$ cat src/rtl/pool_relu.sv
// 2x2 stride-2 signed max-pooling with optional ReLU over Q16.16 feature maps held in DRAM.
// Reads each window word by word, then writes one pooled word per window.
module pool_relu #(
    parameter int DATA_WIDTH  = 32,
    parameter int ADDR_WIDTH  = 18,
    parameter int FMAP_WIDTH  = 28,
    parameter int FMAP_HEIGHT = 28,
    parameter int NUM_CHNL    = 6,
    parameter logic [ADDR_WIDTH-1:0] IN_BASE  = 18'd0,
    parameter logic [ADDR_WIDTH-1:0] OUT_BASE = 18'd8192,
    parameter bit RELU_EN = 1'b1
) (
    input  logic                  clk,
    input  logic                  srstn,
    input  logic                  enable,
    input  logic                  dram_valid,
    input  logic [DATA_WIDTH-1:0] data_in,
    output logic [DATA_WIDTH-1:0] data_out,
    output logic [ADDR_WIDTH-1:0] addr_in,
    output logic [ADDR_WIDTH-1:0] addr_out,
    output logic                  dram_en_rd,
    output logic                  dram_en_wr,
    output logic                  done
);

    localparam logic [1:0] IDLE = 2'd0;
    localparam logic [1:0] RD   = 2'd1;
    localparam logic [1:0] WR   = 2'd2;
    localparam logic [1:0] DONE = 2'd3;

    localparam logic [ADDR_WIDTH-1:0] ONE       = ADDR_WIDTH'(1);
    localparam logic [ADDR_WIDTH-1:0] MAP_W     = ADDR_WIDTH'(FMAP_WIDTH);
    localparam logic [ADDR_WIDTH-1:0] MAP_HW    = ADDR_WIDTH'(FMAP_HEIGHT * FMAP_WIDTH);
    localparam logic [ADDR_WIDTH-1:0] POOL_W    = ADDR_WIDTH'(FMAP_WIDTH / 2);
    localparam logic [ADDR_WIDTH-1:0] POOL_H    = ADDR_WIDTH'(FMAP_HEIGHT / 2);
    localparam logic [ADDR_WIDTH-1:0] POOL_HW   = ADDR_WIDTH'((FMAP_HEIGHT / 2) * (FMAP_WIDTH / 2));
    localparam logic [ADDR_WIDTH-1:0] LAST_CHNL = ADDR_WIDTH'(NUM_CHNL - 1);

    logic [1:0]                   state;
    logic [ADDR_WIDTH-1:0]        chnl;
    logic [ADDR_WIDTH-1:0]        prow;
    logic [ADDR_WIDTH-1:0]        pcol;
    logic [1:0]                   win_idx;
    logic signed [DATA_WIDTH-1:0] max_r;
    logic signed [DATA_WIDTH-1:0] max_next;
    logic [DATA_WIDTH-1:0]        pooled;
    logic [ADDR_WIDTH-1:0]        win_row;
    logic [ADDR_WIDTH-1:0]        win_col;
    logic [ADDR_WIDTH-1:0]        rd_addr;
    logic [ADDR_WIDTH-1:0]        wr_addr;
    logic                         last_pcol;
    logic                         last_prow;
    logic                         last_chnl;

    // win_idx bit 1 selects the bottom row, bit 0 the right column of the window
    always_comb begin
        win_row   = (prow << 1) + {{(ADDR_WIDTH-1){1'b0}}, win_idx[1]};
        win_col   = (pcol << 1) + {{(ADDR_WIDTH-1){1'b0}}, win_idx[0]};
        rd_addr   = IN_BASE + chnl * MAP_HW + win_row * MAP_W + win_col;
        wr_addr   = OUT_BASE + chnl * POOL_HW + prow * POOL_W + pcol;
        last_pcol = (pcol == POOL_W - ONE);
        last_prow = (prow == POOL_H - ONE);
        last_chnl = (chnl == LAST_CHNL);
    end

    always_comb begin
        max_next = max_r;
        if (win_idx == 2'd0 || $signed(data_in) > max_r) begin
            max_next = $signed(data_in);
        end
        pooled = (RELU_EN && max_next[DATA_WIDTH-1]) ? '0 : max_next;
    end

    assign dram_en_rd = (state == RD);
    assign dram_en_wr = (state == WR);
    assign done       = (state == DONE);
    assign addr_in    = (state == RD) ? rd_addr : '0;

    // The write word is captured as the last window read is accepted, so it is ready in WR.
    always_ff @(posedge clk or negedge srstn) begin
        if (!srstn) begin
            state    <= IDLE;
            chnl     <= '0;
            prow     <= '0;
            pcol     <= '0;
            win_idx  <= '0;
            max_r    <= '0;
            data_out <= '0;
            addr_out <= '0;
        end else begin
            case (state)
                IDLE: begin
                    if (enable) begin
                        state   <= RD;
                        chnl    <= '0;
                        prow    <= '0;
                        pcol    <= '0;
                        win_idx <= '0;
                    end
                end
                RD: begin
                    if (dram_valid) begin
                        max_r   <= max_next;
                        win_idx <= win_idx + 2'd1;
                        if (win_idx == 2'd3) begin
                            state    <= WR;
                            data_out <= pooled;
                            addr_out <= wr_addr;
                        end
                    end
                end
                WR: begin
                    state <= RD;
                    if (!last_pcol) begin
                        pcol <= pcol + ONE;
                    end else begin
                        pcol <= '0;
                        if (!last_prow) begin
                            prow <= prow + ONE;
                        end else begin
                            prow <= '0;
                            if (!last_chnl) begin
                                chnl <= chnl + ONE;
                            end else begin
                                chnl  <= '0;
                                state <= DONE;
                            end
                        end
                    end
                end
                DONE: begin
                    if (!enable) begin
                        state <= IDLE;
                    end
                end
                default: state <= IDLE;
            endcase
        end
    end

endmodule
$ cat config.mk
export PLATFORM = ihp-sg13g2
export DESIGN_NAME = pool_relu
export DESIGN_NICKNAME = d
export VERILOG_FILES = /design/src/rtl/pool_relu.sv
export SDC_FILE = /design/constraint.sdc
export NUM_CORES = 1
export LEC_CHECK = 0
export BUFFER_PORTS_ARGS = -buffer_cell sg13g2_buf_2
export CORE_MARGIN = 24
export CORE_UTILIZATION = 35
export CTS_BUF_LIST = sg13g2_buf_2 sg13g2_buf_4 sg13g2_buf_8
export DETAILED_ROUTE_END_ITERATION = 16
export GPL_TIMING_DRIVEN = 0
export PLACE_DENSITY = 0.57
export REMOVE_ABC_BUFFERS = 1
export SETUP_SLACK_MARGIN = 0.2
export SLEW_MARGIN = 20
export SYNTH_ARGS = -nofsm -noshare
export SYNTH_HDL_FRONTEND = slang
export SYNTH_SLANG_ARGS = --single-unit
$ cat constraint.sdc
create_clock -name clk -period 5.1 [get_ports clk]
set_clock_uncertainty 0.1 [all_clocks]
set_input_delay 0 -clock clk [delete_from_list [all_inputs] [get_ports clk]]
set_output_delay 0 -clock clk [all_outputs]
set_load 0.01 [all_outputs]
== After elaboration in Yosys (flattened, before gate mapping) ==
Index checks and enable logic that the tools add are counted.

* Register bits after elaboration: 140
* Bits of input ports: 36
* Output and inout bits: 71
* Word-level logic and storage cells: 73

* $add $sub $neg: 11
* Multipliers: 4
* Order comparisons: 1
* Equality and inequality tests: 13
* Mux-type cells: 24
* Reductions and logical operators: 12

{| class="wikitable"
|+ Operators by type and width
! cell !! number
|-
| $mux W18 || 8
|-
| $pmux W18 S2 || 3
|-
| $add A18 B18 Y18 || 4
|-
| $add A18 B1 Y18 const B || 3
|-
| $add A18 B1 Y18 || 2
|-
| $eq A18 B4 Y1 const B || 2
|-
| $gt A32 B32 Y1 || 1
|-
| $mux W32 || 1
|-
| $mux W31 || 1
|-
| $add A14 B18 Y18 const A || 1
|-
| $eq A18 B3 Y1 const B || 1
|-
| $mul A18 B3 Y16 const B || 1
|-
| $mul A18 B3 Y17 const B || 1
|-
| $mul A18 B6 Y14 const B || 1
|-
| $mul A18 B6 Y16 const B || 1
|-
| $mux W2 || 9
|-
| $reduce_and A3 Y1 || 3
|-
| $pmux W2 S4 || 1
|-
| $reduce_and A4 Y1 || 2
|-
| $eq A2 B2 Y1 const B || 3
|-
| $ne A2 B1 Y1 const B || 3
|-
| $ne A2 B2 Y1 const B || 3
|-
| $logic_not A2 Y1 || 2
|-
| $pmux W2 S2 || 1
|-
| other kinds (5) || 7
|}

== Depth between registers and ports, before layout ==
Gate-level depths: netlist (run 1).

* Word-level depth: 5
* Depth in mapped cells: 25

== Worst setup path after synthesis (run 1) ==
OpenSTA, ideal clock, no wires.

* Path type: reg-to-reg
* Start: reg prow[3]
* End: reg addr_out[17]
* Arrival: 2.844 ns
* Required time: 4.878 ns
* Setup slack: 2.034 ns
* Cell stages (with the launch flop): 25
* Buffers on the path: 7
* Clock period less this slack: 3.066 ns
* Cell sequence: dfrbpq_1 buf_8 buf_8 nand2b_2 o21ai_1 mux2_1 buf_2 and3_1 buf_1 or2_1 a21o_1 a221oi_1 buf_2 o21ai_1 or4_1 buf_4 a21o_1 a221oi_1 a21oi_2 or2_1 buf_4 o21ai_1 nand4_1 xnor2_1 mux2_1

* Longest elaborated chain between the ends: 3

{| class="wikitable"
|+ RTL lines
! what !! line !! text
|-
| start: declaration || 41 || <nowiki>logic [ADDR_WIDTH-1:0] prow;</nowiki>
|-
| start signal: assignment || 119 || <nowiki>prow <= prow + ONE;</nowiki>
|-
| $mul A18 B3 Y17 || 60 || <nowiki>wr_addr = OUT_BASE + chnl * POOL_HW + prow * POOL_W + pcol;</nowiki>
|-
| $add A18 B18 Y18 (2 in a row) || 60 ||
|-
| end signal: assignment || 108 || <nowiki>addr_out <= wr_addr;</nowiki>
|-
| end: declaration || 20 || <nowiki>output logic [ADDR_WIDTH-1:0] addr_out,</nowiki>
|}

Every way passes these cells.
A chain may end at the register's enable or synchronous reset.

== Worst setup path after layout (run 1) ==
* Start: reg prow[2]
* End: out addr_in[16]

* Longest elaborated chain between the ends: 5

{| class="wikitable"
|+ RTL lines
! what !! line !! text
|-
| $add A18 B1 Y18 || 57 || <nowiki>win_row = (prow << 1) + {{(ADDR_WIDTH-1){1'b0}}, win_idx[1]};</nowiki>
|-
| $mul A18 B3 Y16 || 59 || <nowiki>rd_addr = IN_BASE + chnl * MAP_HW + win_row * MAP_W + win_col;</nowiki>
|-
| $add A18 B18 Y18 (2 in a row) || 59 ||
|-
| $mux W18 || 77 || <nowiki>assign addr_in = (state == RD) ? rd_addr : '0;</nowiki>
|-
| end: declaration || 19 || <nowiki>output logic [ADDR_WIDTH-1:0] addr_in,</nowiki>
|}

Every way passes these cells.

==> reports/results.tsv, run 1 <==
stage	metric	value	unit
critical_path	ff2ff_path_depth	21	
synth	ys_types	41	
cells_and_area	diodes	0	
synth	synth-seq-cells	139	
routing	ant_nets	0	
pwr	p_clk_share	22.7	%
critical_path	crit_path_end_kind	output port	
sta	max_freq	227	MHz
placement	place_congestion	0.525	
cts	worstSkewPairLatency	0.32	ns
synth	synth.area.mux_share	5.44	%
cts	clkSlewWorstSetupHoldPaths	0.03	ns
cts	cts-root-buf	buf_8	
cts	clock_sinks	139	
sta	worstMarginPinSlew	0.551	ns
pwr	power_density	179	nW/um2
sta	slew_headroom	78.0	%
sta	hold_viol	0	
synth	syn_inst	2033	
job	max_cap_viol_count	0	
pwr	p_int	0.00345	W
synth	synthFlopType	dfrbpq_1	
floorplanning	dieArea	103000	um2
critical_path	crit_path_top_delay_cell	a221oi_1	
critical_path	cp.arrival	4.30	ns
sta	drv_slew	0	
pwr	power.share.combinational	34.6	%
pwr	ir_worst_vdd	8.95	mV
floorplanning	rows	71	
routing	drt_iter0_markers	866	
critical_path	cp-start-kind	register	
hold_path	min_from	data_in[31]	
cts	postCtsHoldBufs	34	
cts	cts_buffers	49	
cells_and_area	fillers	4776	
sta	fin_crit_sh	86.3	%
cells_and_area	post-route-util	38.0	%
global_route	grt_pass1_wl	94300	um
critical_path	crit_path_cell_trace	buf_1 -> buf_1 -> xor2_1 -> xor2_1 -> xor2_1 -> o21ai_1 -> a221oi_1 -> o21ai_1 -> a21o_1 -> o21ai_1 -> buf_1 -> a21oi_1 -> or3_1 -> a21o_1 -> nand3_1 -> nand4_1 -> a21oi_1 -> nor3_1 -> or4_1 -> o21ai_1 -> buf_2	
synth	avgSynthCellArea	12.8	um2
cells_and_area	syn2layout_area_growth	6.75	%
global_route	grt_pass1_vias	13800	
critical_path	cp_common_cell	o21ai_1	
critical_path	slowest_delay	0.40	ns
routing	routedWlPerCell	28.1	um
routing	drc_errors	0	
critical_path	criticalPathCategory	reg -> out	
sta	setup_viol	0	
routing	drt_wl_total	61700	um
floorplanning	start_util	35.6	%
routing	via_count	14300	
pwr	net-switching-power	0.00153	W
cts	postCtsSetupRepairBufs	0	
cells_and_area	fin_nets	2221	
hold_path	hold_path_depth	6	
outcome	status	finished, violations left	
pwr	swShare	30.7	%
sta	holdWs	0.108	ns
cts	clock_path_buffers	3	
critical_path	r2r_start	chnl[2]$_DFFE_PN0P_	
sta	drv_fanout	1	
floorplanning	io_pins	107	
global_route	grt_max_degree	17	
synth	syn_area	26000	um2
critical_path	worstSetupEndpoint	addr_in[16]	
global_route	grt.overflow.total	0	
hold_path	hold_class	in -> reg	
floorplanning	die_h	321	um
cts	ctsResizeCount	0	
placement	dp_hpwl	48600	um
synth	synth_comb_area_leader	simple AND/OR/NAND/NOR gates	
cells_and_area	drive_gt1_share	8.25	%
synth	synth_compound_area_share	17.9	%
sta	fin_crit	4.40	ns
routing	via_per_inst	6.54	
critical_path	crit_start	prow[2]$_DFFE_PN0P_	
outcome	violations	fanout limit	
cts	cts_tree	built	
cts	htree_levels	5	
synth	synth_simple_gate_area_share	26.1	%
synth	synth_warnings	1	
pwr	leakagePower	2960	nW
floorplanning	core_area	73200	um2
pwr	p_seq_share	42.7	%
synth	ys_seq_area_share	26.2	%
floorplanning	die_w	321	um
critical_path	ff2ff_setup_slack	1.09	ns
routing	dr.pass1.iters	4	
placement	portBuffers	105	
synth	synth_xor_area_share	12.5	%
floorplanning	n_tap_cell	0	
critical_path	worstPathRequired	5.00	ns
global_route	grt_usage	7.68	%
critical_path	cp_max_fo	8	
critical_path	r2r-end	addr_out[17]$_DFFE_PN0P_	
global_route	antenna_found_initial	0	
sta	rsz0062_at_grt	no	
[registers in the layout (all words and copies together) (netlist names)]
| register | flops |
|---|---|
| pcol | 18 |
| addr_out | 18 |
| state | 2 |
| max_r | 32 |
| win_idx | 2 |
| data_out | 31 |
| prow | 18 |
| chnl | 18 |
[per-stage QoR]
stage | setup TNS [ns] | cells | total power (W) | worst slack [ns] | instance area (um2)
after global routing | 0 | 2194 | 0.00527 | 0.293 | 27800
after CTS | 0 | 2194 | 0.00501 | 0.704 | 27800
final | 0 | 2194 | 0.00498 | 0.701 | 27800
after floorplan | 0 | 1793 | 0.00325 | 1.26 | 23600
after global placement | -3.07 | 1898 | 0.00383 | -0.118 | 24600
after detailed placement | 0 | 2100 | 0.00384 | 1.01 | 26000
[cell type report]
| class | count | area (um2) | share of cell area (%) |
|---|---|---|---|
| multi-input combinational | 1536 | 16100 | 58.0 |
| tie | 1 | 7.26 | 0.0261 |
| clock buffer | 49 | 1160 | 4.16 |
| timing repair buffer | 341 | 2970 | 10.7 |
| sequential | 139 | 6810 | 24.5 |
| clock inverter | 11 | 59.9 | 0.215 |
| inverter | 117 | 653 | 2.35 |
[worst max-delay path: cells and delay by family (launching register included)]
family / cells / cell delay (ns)
simple gates: 5 / 0.86
buf+inv: 4 / 0.69
xor+xnor: 3 / 0.68
flops: 1 / 0.17
compound gates: 9 / 1.58
[cells by family after synthesis]
kind of cell / count (synthesis)
XOR/XNOR: 224
AND/OR/NAND/NOR: 776
flip-flops: 139
AO/OA/AOI/OAI: 458
multiplexers: 78
buffers and inverters: 357
other: 1
[layout by cell type (no fill, tap or decap), types with 3 or more instances in the layout]
cell type and n:
nor3_1 44, dfrbpq_1 139, nor4_1 18, nor2b_1 50
xor2_1 43, dlygate4sd3_1 34, buf_1 202, and4_1 7
a22oi_1 36, mux2_1 78, nand3b_1 16, a21oi_2 8
inv_2 6, and2_1 44, or3_1 14, nor2_1 182
a21o_1 46, or2_1 22, xnor2_1 181, o21ai_1 193
or4_1 3, nand2b_1 70, a221oi_1 41, nand4_1 38
nand3_1 89, a21oi_1 133, nand2_1 155, buf_8 49
and3_1 13, buf_2 105, nor3_2 4, inv_1 121
[power groups by stage]
| stage | logic [W] | registers (W) | clock network, W |
|---|---|---|---|
| floorplan | 0.00106 | 0.00219 | 0 |
| global placement | 0.00161 | 0.00223 | 0 |
| detailed placement | 0.00171 | 0.00214 | 0 |
| CTS | 0.00174 | 0.00213 | 0.00114 |
| global route | 0.00191 | 0.00216 | 0.00120 |
| finish | 0.00173 | 0.00213 | 0.00113 |
[synthesized netlist by cell type (13+ instances only)]
cell type  count  area [um2]
o21ai_1      193        1750
a21oi_1      133        1210
a221oi_1      41         595
nor3_1        44         399
nor4_1        18         196
buf_2         38         345
or3_1         14         178
buf_8         21         495
a21o_1        46         584
nand2b_1      70         635
nand3b_1      16         203
or2_1         22         200
buf_1        151        1100
xnor2_1      181        2630
xor2_1        43         624
mux2_1        78        1420
buf_4         28         406
and2_1        44         399
nor2_1       182        1320
a22oi_1       36         391
nor2b_1       50         454
inv_1        110         599
nand4_1       38         414
and3_1        13         165
dfrbpq_1     139        6810
nand3_1       89         807
nand2_1      155        1120
[layer usage]
layer,track usage (%),wire length (um),part of all wire [%],vias to the layer above
Metal1,-,-,-,7230
Metal2,18.4,30600,49,6645
Metal3,12.6,28200,46,466
Metal4,0.347,2930,4.8,4
Metal5,0,56,0.091,-
[how the worst min path moves through the flow]
| stage | to | slack (ns) |
|---|---|---|
| after CTS | data_out[10]$_DFFE_PN0P_ | 0.08 |
| after detailed placement | max_r[23]$_DFFE_PN0P_ | 0.09 |
| after global placement | max_r[23]$_DFFE_PN0P_ | 0.08 |
| final | data_out[9]$_DFFE_PN0P_ | 0.11 |
| after global routing | data_out[9]$_DFFE_PN0P_ | 0.1 |
| after floorplan | addr_out[0]$_DFFE_PN0P_ | -0.004 |
No activity file was read; power rests on OpenSTA's default activity.
==> run 2: changes to the inputs <==
--- a/config.mk
+++ b/config.mk
@@ -5,11 +5,13 @@
 export SDC_FILE = /design/constraint.sdc
 export NUM_CORES = 1
 export LEC_CHECK = 0
+export ABC_AREA = 1
 export BUFFER_PORTS_ARGS = -buffer_cell sg13g2_buf_2
 export CORE_MARGIN = 24
 export CORE_UTILIZATION = 35
 export CTS_BUF_LIST = sg13g2_buf_2 sg13g2_buf_4 sg13g2_buf_8
 export DETAILED_ROUTE_END_ITERATION = 16
+export GPL_ROUTABILITY_DRIVEN = 0
 export GPL_TIMING_DRIVEN = 0
 export PLACE_DENSITY = 0.57
 export REMOVE_ABC_BUFFERS = 1
==> reports/results.tsv, run 2 <==
stage	metric	value	unit	change
synth	synthTopCellsByArea	dfrbpq_1 (31%), nand2_1 (12%), o21ai_1 (7.3%)		
floorplanning	die_h	297	um	-7.3%
floorplanning	core_area	61200	um2	-16%
floorplanning	rows	65		-8.5%
sta	drv_fanout	1		unchanged
outcome	violations	fanout limit		
cells_and_area	regMostFlops	max_r		
cells_and_area	reg_top3	max_r: 32 flops, data_out: 31 flops		
sta	worstMarginPinSlew	0.422	ns	-0.129 ns
synth	ys_seq_area_share	31.3	%	+5.1 points
sta	setup_viol	0		unchanged
routing	routedWlPerCell	24.4	um	-13%
sta	fin_crit	3.87	ns	-0.529 ns
sta	rsz0062_at_grt	no		
synth	synth_top_area_cell	dfrbpq_1		
placement	placed_area	22300	um2	-14%
synth	synthTopCellsByCount	nand2_1 (362), inv_1 (231), o21ai_1 (175), nor2_1 (158), dfrbpq_1 (139)		
pwr	ir_worst_vdd	8.54	mV	-4.6%
global_route	gr-usage-metal3	11.6	%	-0.98 points
critical_path	cp.arrival	3.94	ns	-0.36 ns
critical_path	slowest_delay	0.29	ns	-0.11 ns
cells_and_area	mostFrequentLayoutCells	nand2_1 (362), inv_1 (242), o21ai_1 (175)		
sta	fin_crit_sh	75.9	%	-10 points
job	max_cap_viol_count	0		unchanged
floorplanning	io_pins	107		unchanged
cts	worstSkewPairLatency	0.31	ns	about the same
synth	netlist.area_leader.share	31.3	%	+5.1 points
cts	cts_tree	built		
cells_and_area	diodes	0		unchanged
routing	drt_wl_total	49300	um	-20%
global_route	grt_pass1_vias	11500		-17%
cts	clock_path_buffers	3		unchanged
placement	portBuffers	105		unchanged
routing	drc_errors	0		unchanged
cells_and_area	stdcell_count	2021		-7.9%
synth	synth_warnings	1		unchanged
pwr	power	0.00514	W	+3.1%
floorplanning	n_tap_cell	0		unchanged
cells_and_area	design_area	24100	um2	-13%
cts	postCtsSetupRepairBufs	0		unchanged
cells_and_area	drive_gt1_share	14.9	%	+6.6 points
routing	dr.pass1.iters	5		+1
global_route	top_usage_layer	Metal2		
synth	avgSynthCellArea	11.9	um2	-7.3%
synth	ys_types	37		-9.8%
cts	cts-root-buf	buf_8		
global_route	metal2_usage	17.9	%	-0.47 points
cells_and_area	largest_register_ffs	32		unchanged
synth	syn_inst	1833		-9.8%
sta	max_freq	258	MHz	+14%
global_route	grt_usage	7.26	%	-0.42 points
cells_and_area	fin_nets	2048		-7.8%
critical_path	cp_max_fo	8		unchanged
critical_path	worstPathRequired	5.17	ns	+0.17 ns
synth	synth-seq-cells	139		unchanged
hold_path	hold_class	in -> async		
cts	htree_levels	5		unchanged
critical_path	crit_path_top_delay_cell	buf_1		
cts	clkSlewWorstSetupHoldPaths	0.03	ns	about the same
pwr	leakagePower	2420	nW	-18%
sta	slew_headroom	83.2	%	+5.2 points
critical_path	cp-start-kind	register		
routing	drt_iter0_markers	537		-38%
global_route	grt.overflow.total	0		unchanged
synth	synthFlopType	dfrbpq_1		
placement	dp_hpwl	39800	um	-18%
routing	via_per_inst	5.77		-12%
floorplanning	die_w	297	um	-7.3%
synth	synth_most_common_cell	nand2_1		
floorplanning	dieArea	88400	um2	-14%
cts	postCtsHoldBufs	34		unchanged
sta	holdWs	0.149	ns	+0.0409 ns
critical_path	crit_family	simple AND/OR/NAND/NOR gates		
routing	via_count	11700		-19%
global_route	grt_use_metal4	0.164	%	-0.18 points
cts	ctsResizeCount	0		unchanged
outcome	status	finished, violations left		
synth	syn_area	21800	um2	-16%
floorplanning	start_util	35.6	%	about the same
placement	dp.cells	1927		-8.2%
sta	hold_viol	0		unchanged
global_route	grt_max_degree	17		unchanged
routing	ant_nets	0		unchanged
cells_and_area	syn2layout_area_growth	10.6	%	
cts	cts_buffers	49		unchanged
pwr	power_density	213	nW/um2	+19%
global_route	antenna_found_initial	0		unchanged
cells_and_area	final_common_cell	nand2_1		
critical_path	crit_path_end_kind	register		
critical_path	crit_buf_inv	8		+4
critical_path	criticalPathCategory	reg -> reg		
sta	drv_slew	0		unchanged
global_route	grt_pass1_wl	76000	um	-19%
cts	clock_sinks	139		unchanged
run 2: cell count changes in the layout (fill, tap and decap cells not counted), moves of 34 or more:
cell      change
nand2_1     +207
inv_1       +121
buf_1       -119
nand2_2      +89
mux2_1       -78
xnor2_1      -73
a21oi_1      -48
a21o_1       -41
a221oi_1     -40
and2_1       -34
run 2: final cells by class:
class,instances,area (um2)
Fill cell,4040,37100
Multi-Input combinational cell,1344,12500
Sequential cell,139,6810
Timing Repair Buffer,222,2110
Inverter,255,1450
Clock buffer,49,1160
Clock inverter,11,59.9
Tie cell,1,7.26
run 2: worst paths after layout:
kind,start,endpoint,slack [ns],depth (start not counted)
min in group clk,addr_out[17]$_DFFE_PN0P_,addr_out[17]$_DFFE_PN0P_,0.19,2
setup / recovery,state[1]$_DFFE_PN0P_,chnl[17]$_DFFE_PN0P_,1.23,27
setup reg to reg,state[1]$_DFFE_PN0P_,chnl[17]$_DFFE_PN0P_,1.23,27
hold / removal,srstn,prow[9]$_DFFE_PN0P_,0.15,3
max in group asynchronous,srstn,pcol[3]$_DFFE_PN0P_,3.74,6
hold reg to reg,addr_out[17]$_DFFE_PN0P_,addr_out[17]$_DFFE_PN0P_,0.19,2
run 2: logic make-up (layout without fill, tap and decap cells):
logic type,Yosys count,in the layout,synth area share (%)
and+or+nand+nor,904,904,34.9
buffers and inverters,349,537,11.3
AOI/OAI and AO/OA,293,293,12.6
xor gates and xnor gates,147,147,9.80
DFF,139,139,31.3
other,1,1,0.0333
run 2: worst register-to-register path, delay by kind of cell, from the launching register on:
| kind | cells | stage delay (ns) |
|---|---|---|
| simple gates | 18 | 1.84 |
| flops | 1 | 0.21 |
| buf+inv | 8 | 1.31 |
| compound gates | 1 | 0.28 |
run 2: layer usage:
layer   vias up  wire [um]
Metal1     6226          -
Metal2     5229      26300
Metal3      205      21500
Metal4        0       1460
Metal5        -          0
run 2: report_power, final:
group          total, W  internal [W]  switching, W
logic           0.00191      0.000713       0.00120
registers       0.00210       0.00196      0.000143
clock network   0.00112      0.000710      0.000412
total           0.00514       0.00338       0.00175
run 2: per-stage QoR:
stage / utilization (%) / setup TNS, ns / setup slack (ns)
3_3_place_gp: 35.4 / -82.03 / -2.54
2_1_floorplan: - / 0 / 0.920
4_1_cts: 39.3 / 0 / 1.15
3_5_place_dp: 36.4 / 0 / 1.16
5_1_grt: 39.3 / 0 / 0.760
6_report: 39.3 / 0 / 1.23
==> run 3: changes to the inputs <==
==> constraint.sdc (replaced) <==
create_clock -name clk -period 3.9 [get_ports clk]
set_clock_uncertainty 0.1 [all_clocks]
set_input_delay 0 -clock clk [delete_from_list [all_inputs] [get_ports clk]]
set_output_delay 0 -clock clk [all_outputs]
set_load 0.01 [all_outputs]
==> reports/results.tsv, run 3 (synthesized netlist as in run 2, its figures left out) <==
stage	metric	value	unit	change
sta	fin_crit_sh	85.7	%	+9.8 points
global_route	top_usage_layer	Metal2		
routing	via_count	11700		+0.17%
routing	routedWlPerCell	24.4	um	about the same
critical_path	cp.arrival	3.41	ns	-0.53 ns
cells_and_area	fin_nets	2050		+0.098%
floorplanning	dieArea	88400	um2	unchanged
job	max_cap_viol_count	0		unchanged
routing	via_per_inst	5.77		about the same
routing	drc_errors	0		unchanged
floorplanning	io_pins	107		unchanged
critical_path	ff2ff_setup_slack	0.56	ns	-0.67 ns
routing	drt_iter0_markers	522		-2.8%
cells_and_area	drive_gt1_share	15.3	%	+0.43 points
pwr	power.share.combinational	37.3	%	about the same
hold_path	hold_class	in -> async		
cells_and_area	post-route-util	39.4	%	+0.068 points
critical_path	criticalPathCategory	reg -> reg		
critical_path	ff2ff_path_depth	27		unchanged
pwr	net-switching-power	0.00229	W	+31%
sta	max_freq	299	MHz	+16%
cts	clock_sinks	139		unchanged
global_route	antenna_found_initial	0		unchanged
floorplanning	core_area	61200	um2	unchanged
critical_path	cp-start-kind	register		
global_route	grt_pass1_vias	11500		+0.052%
critical_path	r2r-end	chnl[17]$_DFFE_PN0P_		
global_route	grt_pass1_wl	76000	um	about the same
placement	dp_hpwl	39800	um	unchanged
placement	portBuffers	105		unchanged
cells_and_area	syn2layout_area_growth	10.8	%	
critical_path	crit_path_end_kind	register		
cells_and_area	fillers	4039		-0.025%
cells_and_area	largest_register_ffs	32		unchanged
sta	drv_fanout	1		unchanged
global_route	grt_usage	7.26	%	about the same
floorplanning	n_tap_cell	0		unchanged
placement	dp.cells	1927		unchanged
pwr	p_int	0.00444	W	+31%
sta	slew_headroom	83.5	%	+0.33 points
pwr	p_clk_share	21.8	%	about the same
sta	fin_crit	3.34	ns	-0.527 ns
sta	hold_viol	0		unchanged
cts	htree_levels	5		unchanged
pwr	leakagePower	2420	nW	about the same
cts	worstSkewPairLatency	0.31	ns	about the same
critical_path	crit_start	state[1]$_DFFE_PN0P_		
cells_and_area	diodes	0		unchanged
global_route	grt_max_degree	17		unchanged
critical_path	r2r_start	state[1]$_DFFE_PN0P_		
routing	ant_nets	0		unchanged
pwr	swShare	34.0	%	-0.054 points
cts	cts_tree	built		
floorplanning	start_util	35.6	%	unchanged
routing	drt_wl_total	49300	um	+0.15%
global_route	grt.overflow.total	0		unchanged
cts	clkSlewWorstSetupHoldPaths	0.03	ns	about the same
sta	drv_slew	0		unchanged
global_route	grt_use_metal4	0.164	%	unchanged
sta	rsz0062_at_grt	yes		
pwr	p_seq_share	40.9	%	about the same
sta	worstMarginPinSlew	0.414	ns	-0.00829 ns
critical_path	worstSetupEndpoint	chnl[17]$_DFFE_PN0P_		
cells_and_area	regMostFlops	max_r		
cells_and_area	mostFrequentLayoutCells	nand2_1 (362), inv_1 (242), o21ai_1 (175)		
outcome	status	finished, violations left		
cells_and_area	reg_top3	max_r: 32 flops, data_out: 31 flops		
pwr	power_density	279	nW/um2	+31%
floorplanning	die_w	297	um	unchanged
pwr	ir_worst_vdd	10.3	mV	+20%
global_route	metal2_usage	17.9	%	unchanged
cts	clock_path_buffers	3		unchanged
outcome	violations	fanout limit		
global_route	gr-usage-metal3	11.6	%	about the same
sta	setup_viol	0		unchanged
cts	cts-root-buf	buf_8		
critical_path	cp_max_fo	8		unchanged
floorplanning	rows	65		unchanged
cells_and_area	stdcell_count	2023		+0.099%
routing	dr.pass1.iters	5		unchanged
critical_path	worstPathRequired	3.97	ns	-1.20 ns
floorplanning	die_h	297	um	unchanged
cts	cts_buffers	49		unchanged
cells_and_area	final_common_cell	nand2_1		
[run 3: cell types whose count changed in the layout (fill, tap and decap cells not counted), sizes merged]
| cell | previous run | this run |
|---|---|---|
| buf | 237 | 239 |
[run 3: how the worst min path moves through the flow]
stage                              from                  endpoint  slack, ns  cells after the start
2_1_floorplan                     srstn   addr_out[0]$_DFFE_PN0P_     -0.003                      0
3_3_place_gp   data_out[11]$_DFFE_PN0P_              data_out[11]       0.14                      1
3_5_place_dp    data_out[8]$_DFFE_PN0P_               data_out[8]       0.14                      1
4_1_cts        addr_out[14]$_DFFE_PN0P_  addr_out[14]$_DFFE_PN0P_       0.20                      2
5_1_grt         data_out[8]$_DFFE_PN0P_   data_out[8]$_DFFE_PN0P_       0.21                      2
6_report                          srstn       prow[9]$_DFFE_PN0P_       0.15                      3
[run 3: cell type report]
cell class / instances / area, um2 / area share, %
multi-input cells: 1344 / 12500 / 51.8
repair buffers: 224 / 2140 / 8.88
inverters: 255 / 1450 / 6.00
tie cells: 1 / 7.26 / 0.0301
flip-flops and latches: 139 / 6810 / 28.2
clock inverters: 11 / 59.9 / 0.248
clock buffers: 49 / 1160 / 4.79
[run 3: layer usage]
| metal | routed length [um] | up-vias |
|---|---|---|
| Metal1 | - | 6221 |
| Metal2 | 26100 | 5235 |
| Metal3 | 21400 | 220 |
| Metal4 | 1690 | 4 |
| Metal5 | 50 | - |
[run 3: stage by stage]
| step | cell area (um2) | power [W] | setup slack [ns] | setup TNS, ns | hold slack, ns |
|---|---|---|---|---|---|
| 6_report | 24100 | 0.00673 | 0.557 | 0 | 0.150 |
| 5_1_grt | 24100 | 0.00718 | 0.189 | 0 | 0.207 |
| 4_1_cts | 24100 | 0.00677 | 0.245 | 0 | 0.196 |
| 3_5_place_dp | 22300 | 0.00526 | -0.0364 | -0.0364 | 0.143 |
| 3_3_place_gp | 21700 | 0.00515 | -3.74 | -141.29 | 0.145 |
| 2_1_floorplan | 20700 | 0.00434 | -0.280 | -8.67 | -0.00299 |
[run 3: power by group through the flow]
stage | Combinational [W] | Sequential (W) | Clock [W]
after floorplan | 0.00157 | 0.00278 | 0
after global placement | 0.00237 | 0.00278 | 0
after detailed placement | 0.00249 | 0.00277 | 0
after CTS | 0.00253 | 0.00275 | 0.00149
after global routing | 0.00283 | 0.00279 | 0.00156
final | 0.00251 | 0.00275 | 0.00147
[run 3: worst max-delay path, stage by stage, from the launching register on]
cell and delay [ns]:
dfrbpq_1 0.21, inv_1 0.08, nor2_2 0.12, buf_2 0.20, inv_2 0.12, nand2_2 0.13, inv_2 0.06, buf_2 0.16
a21oi_2 0.17, buf_2 0.19, nand2_1 0.10, buf_2 0.15, nor2_1 0.11, nand2_2 0.08, nor2_2 0.09, inv_2 0.04
nor2_1 0.12, nand2_2 0.07, nor2_1 0.13, nand2_2 0.08, nor2_2 0.09, nand2_2 0.06, nor2_1 0.13, nand2_2 0.08
nor2b_2 0.07, and2_1 0.12, nor2_1 0.04, nor3_1 0.09
[run 3: timing repair]
action / 4_1_cts / 5_1_grt
resized for setup: 3 / 5
setup buffers: 0 / 2
hold buffers: 34 / 0
hold endpoints to repair: 67 / 0
setup endpoints to repair: 4 / 6
cloned: 0 / 0
pin swaps: 0 / 1
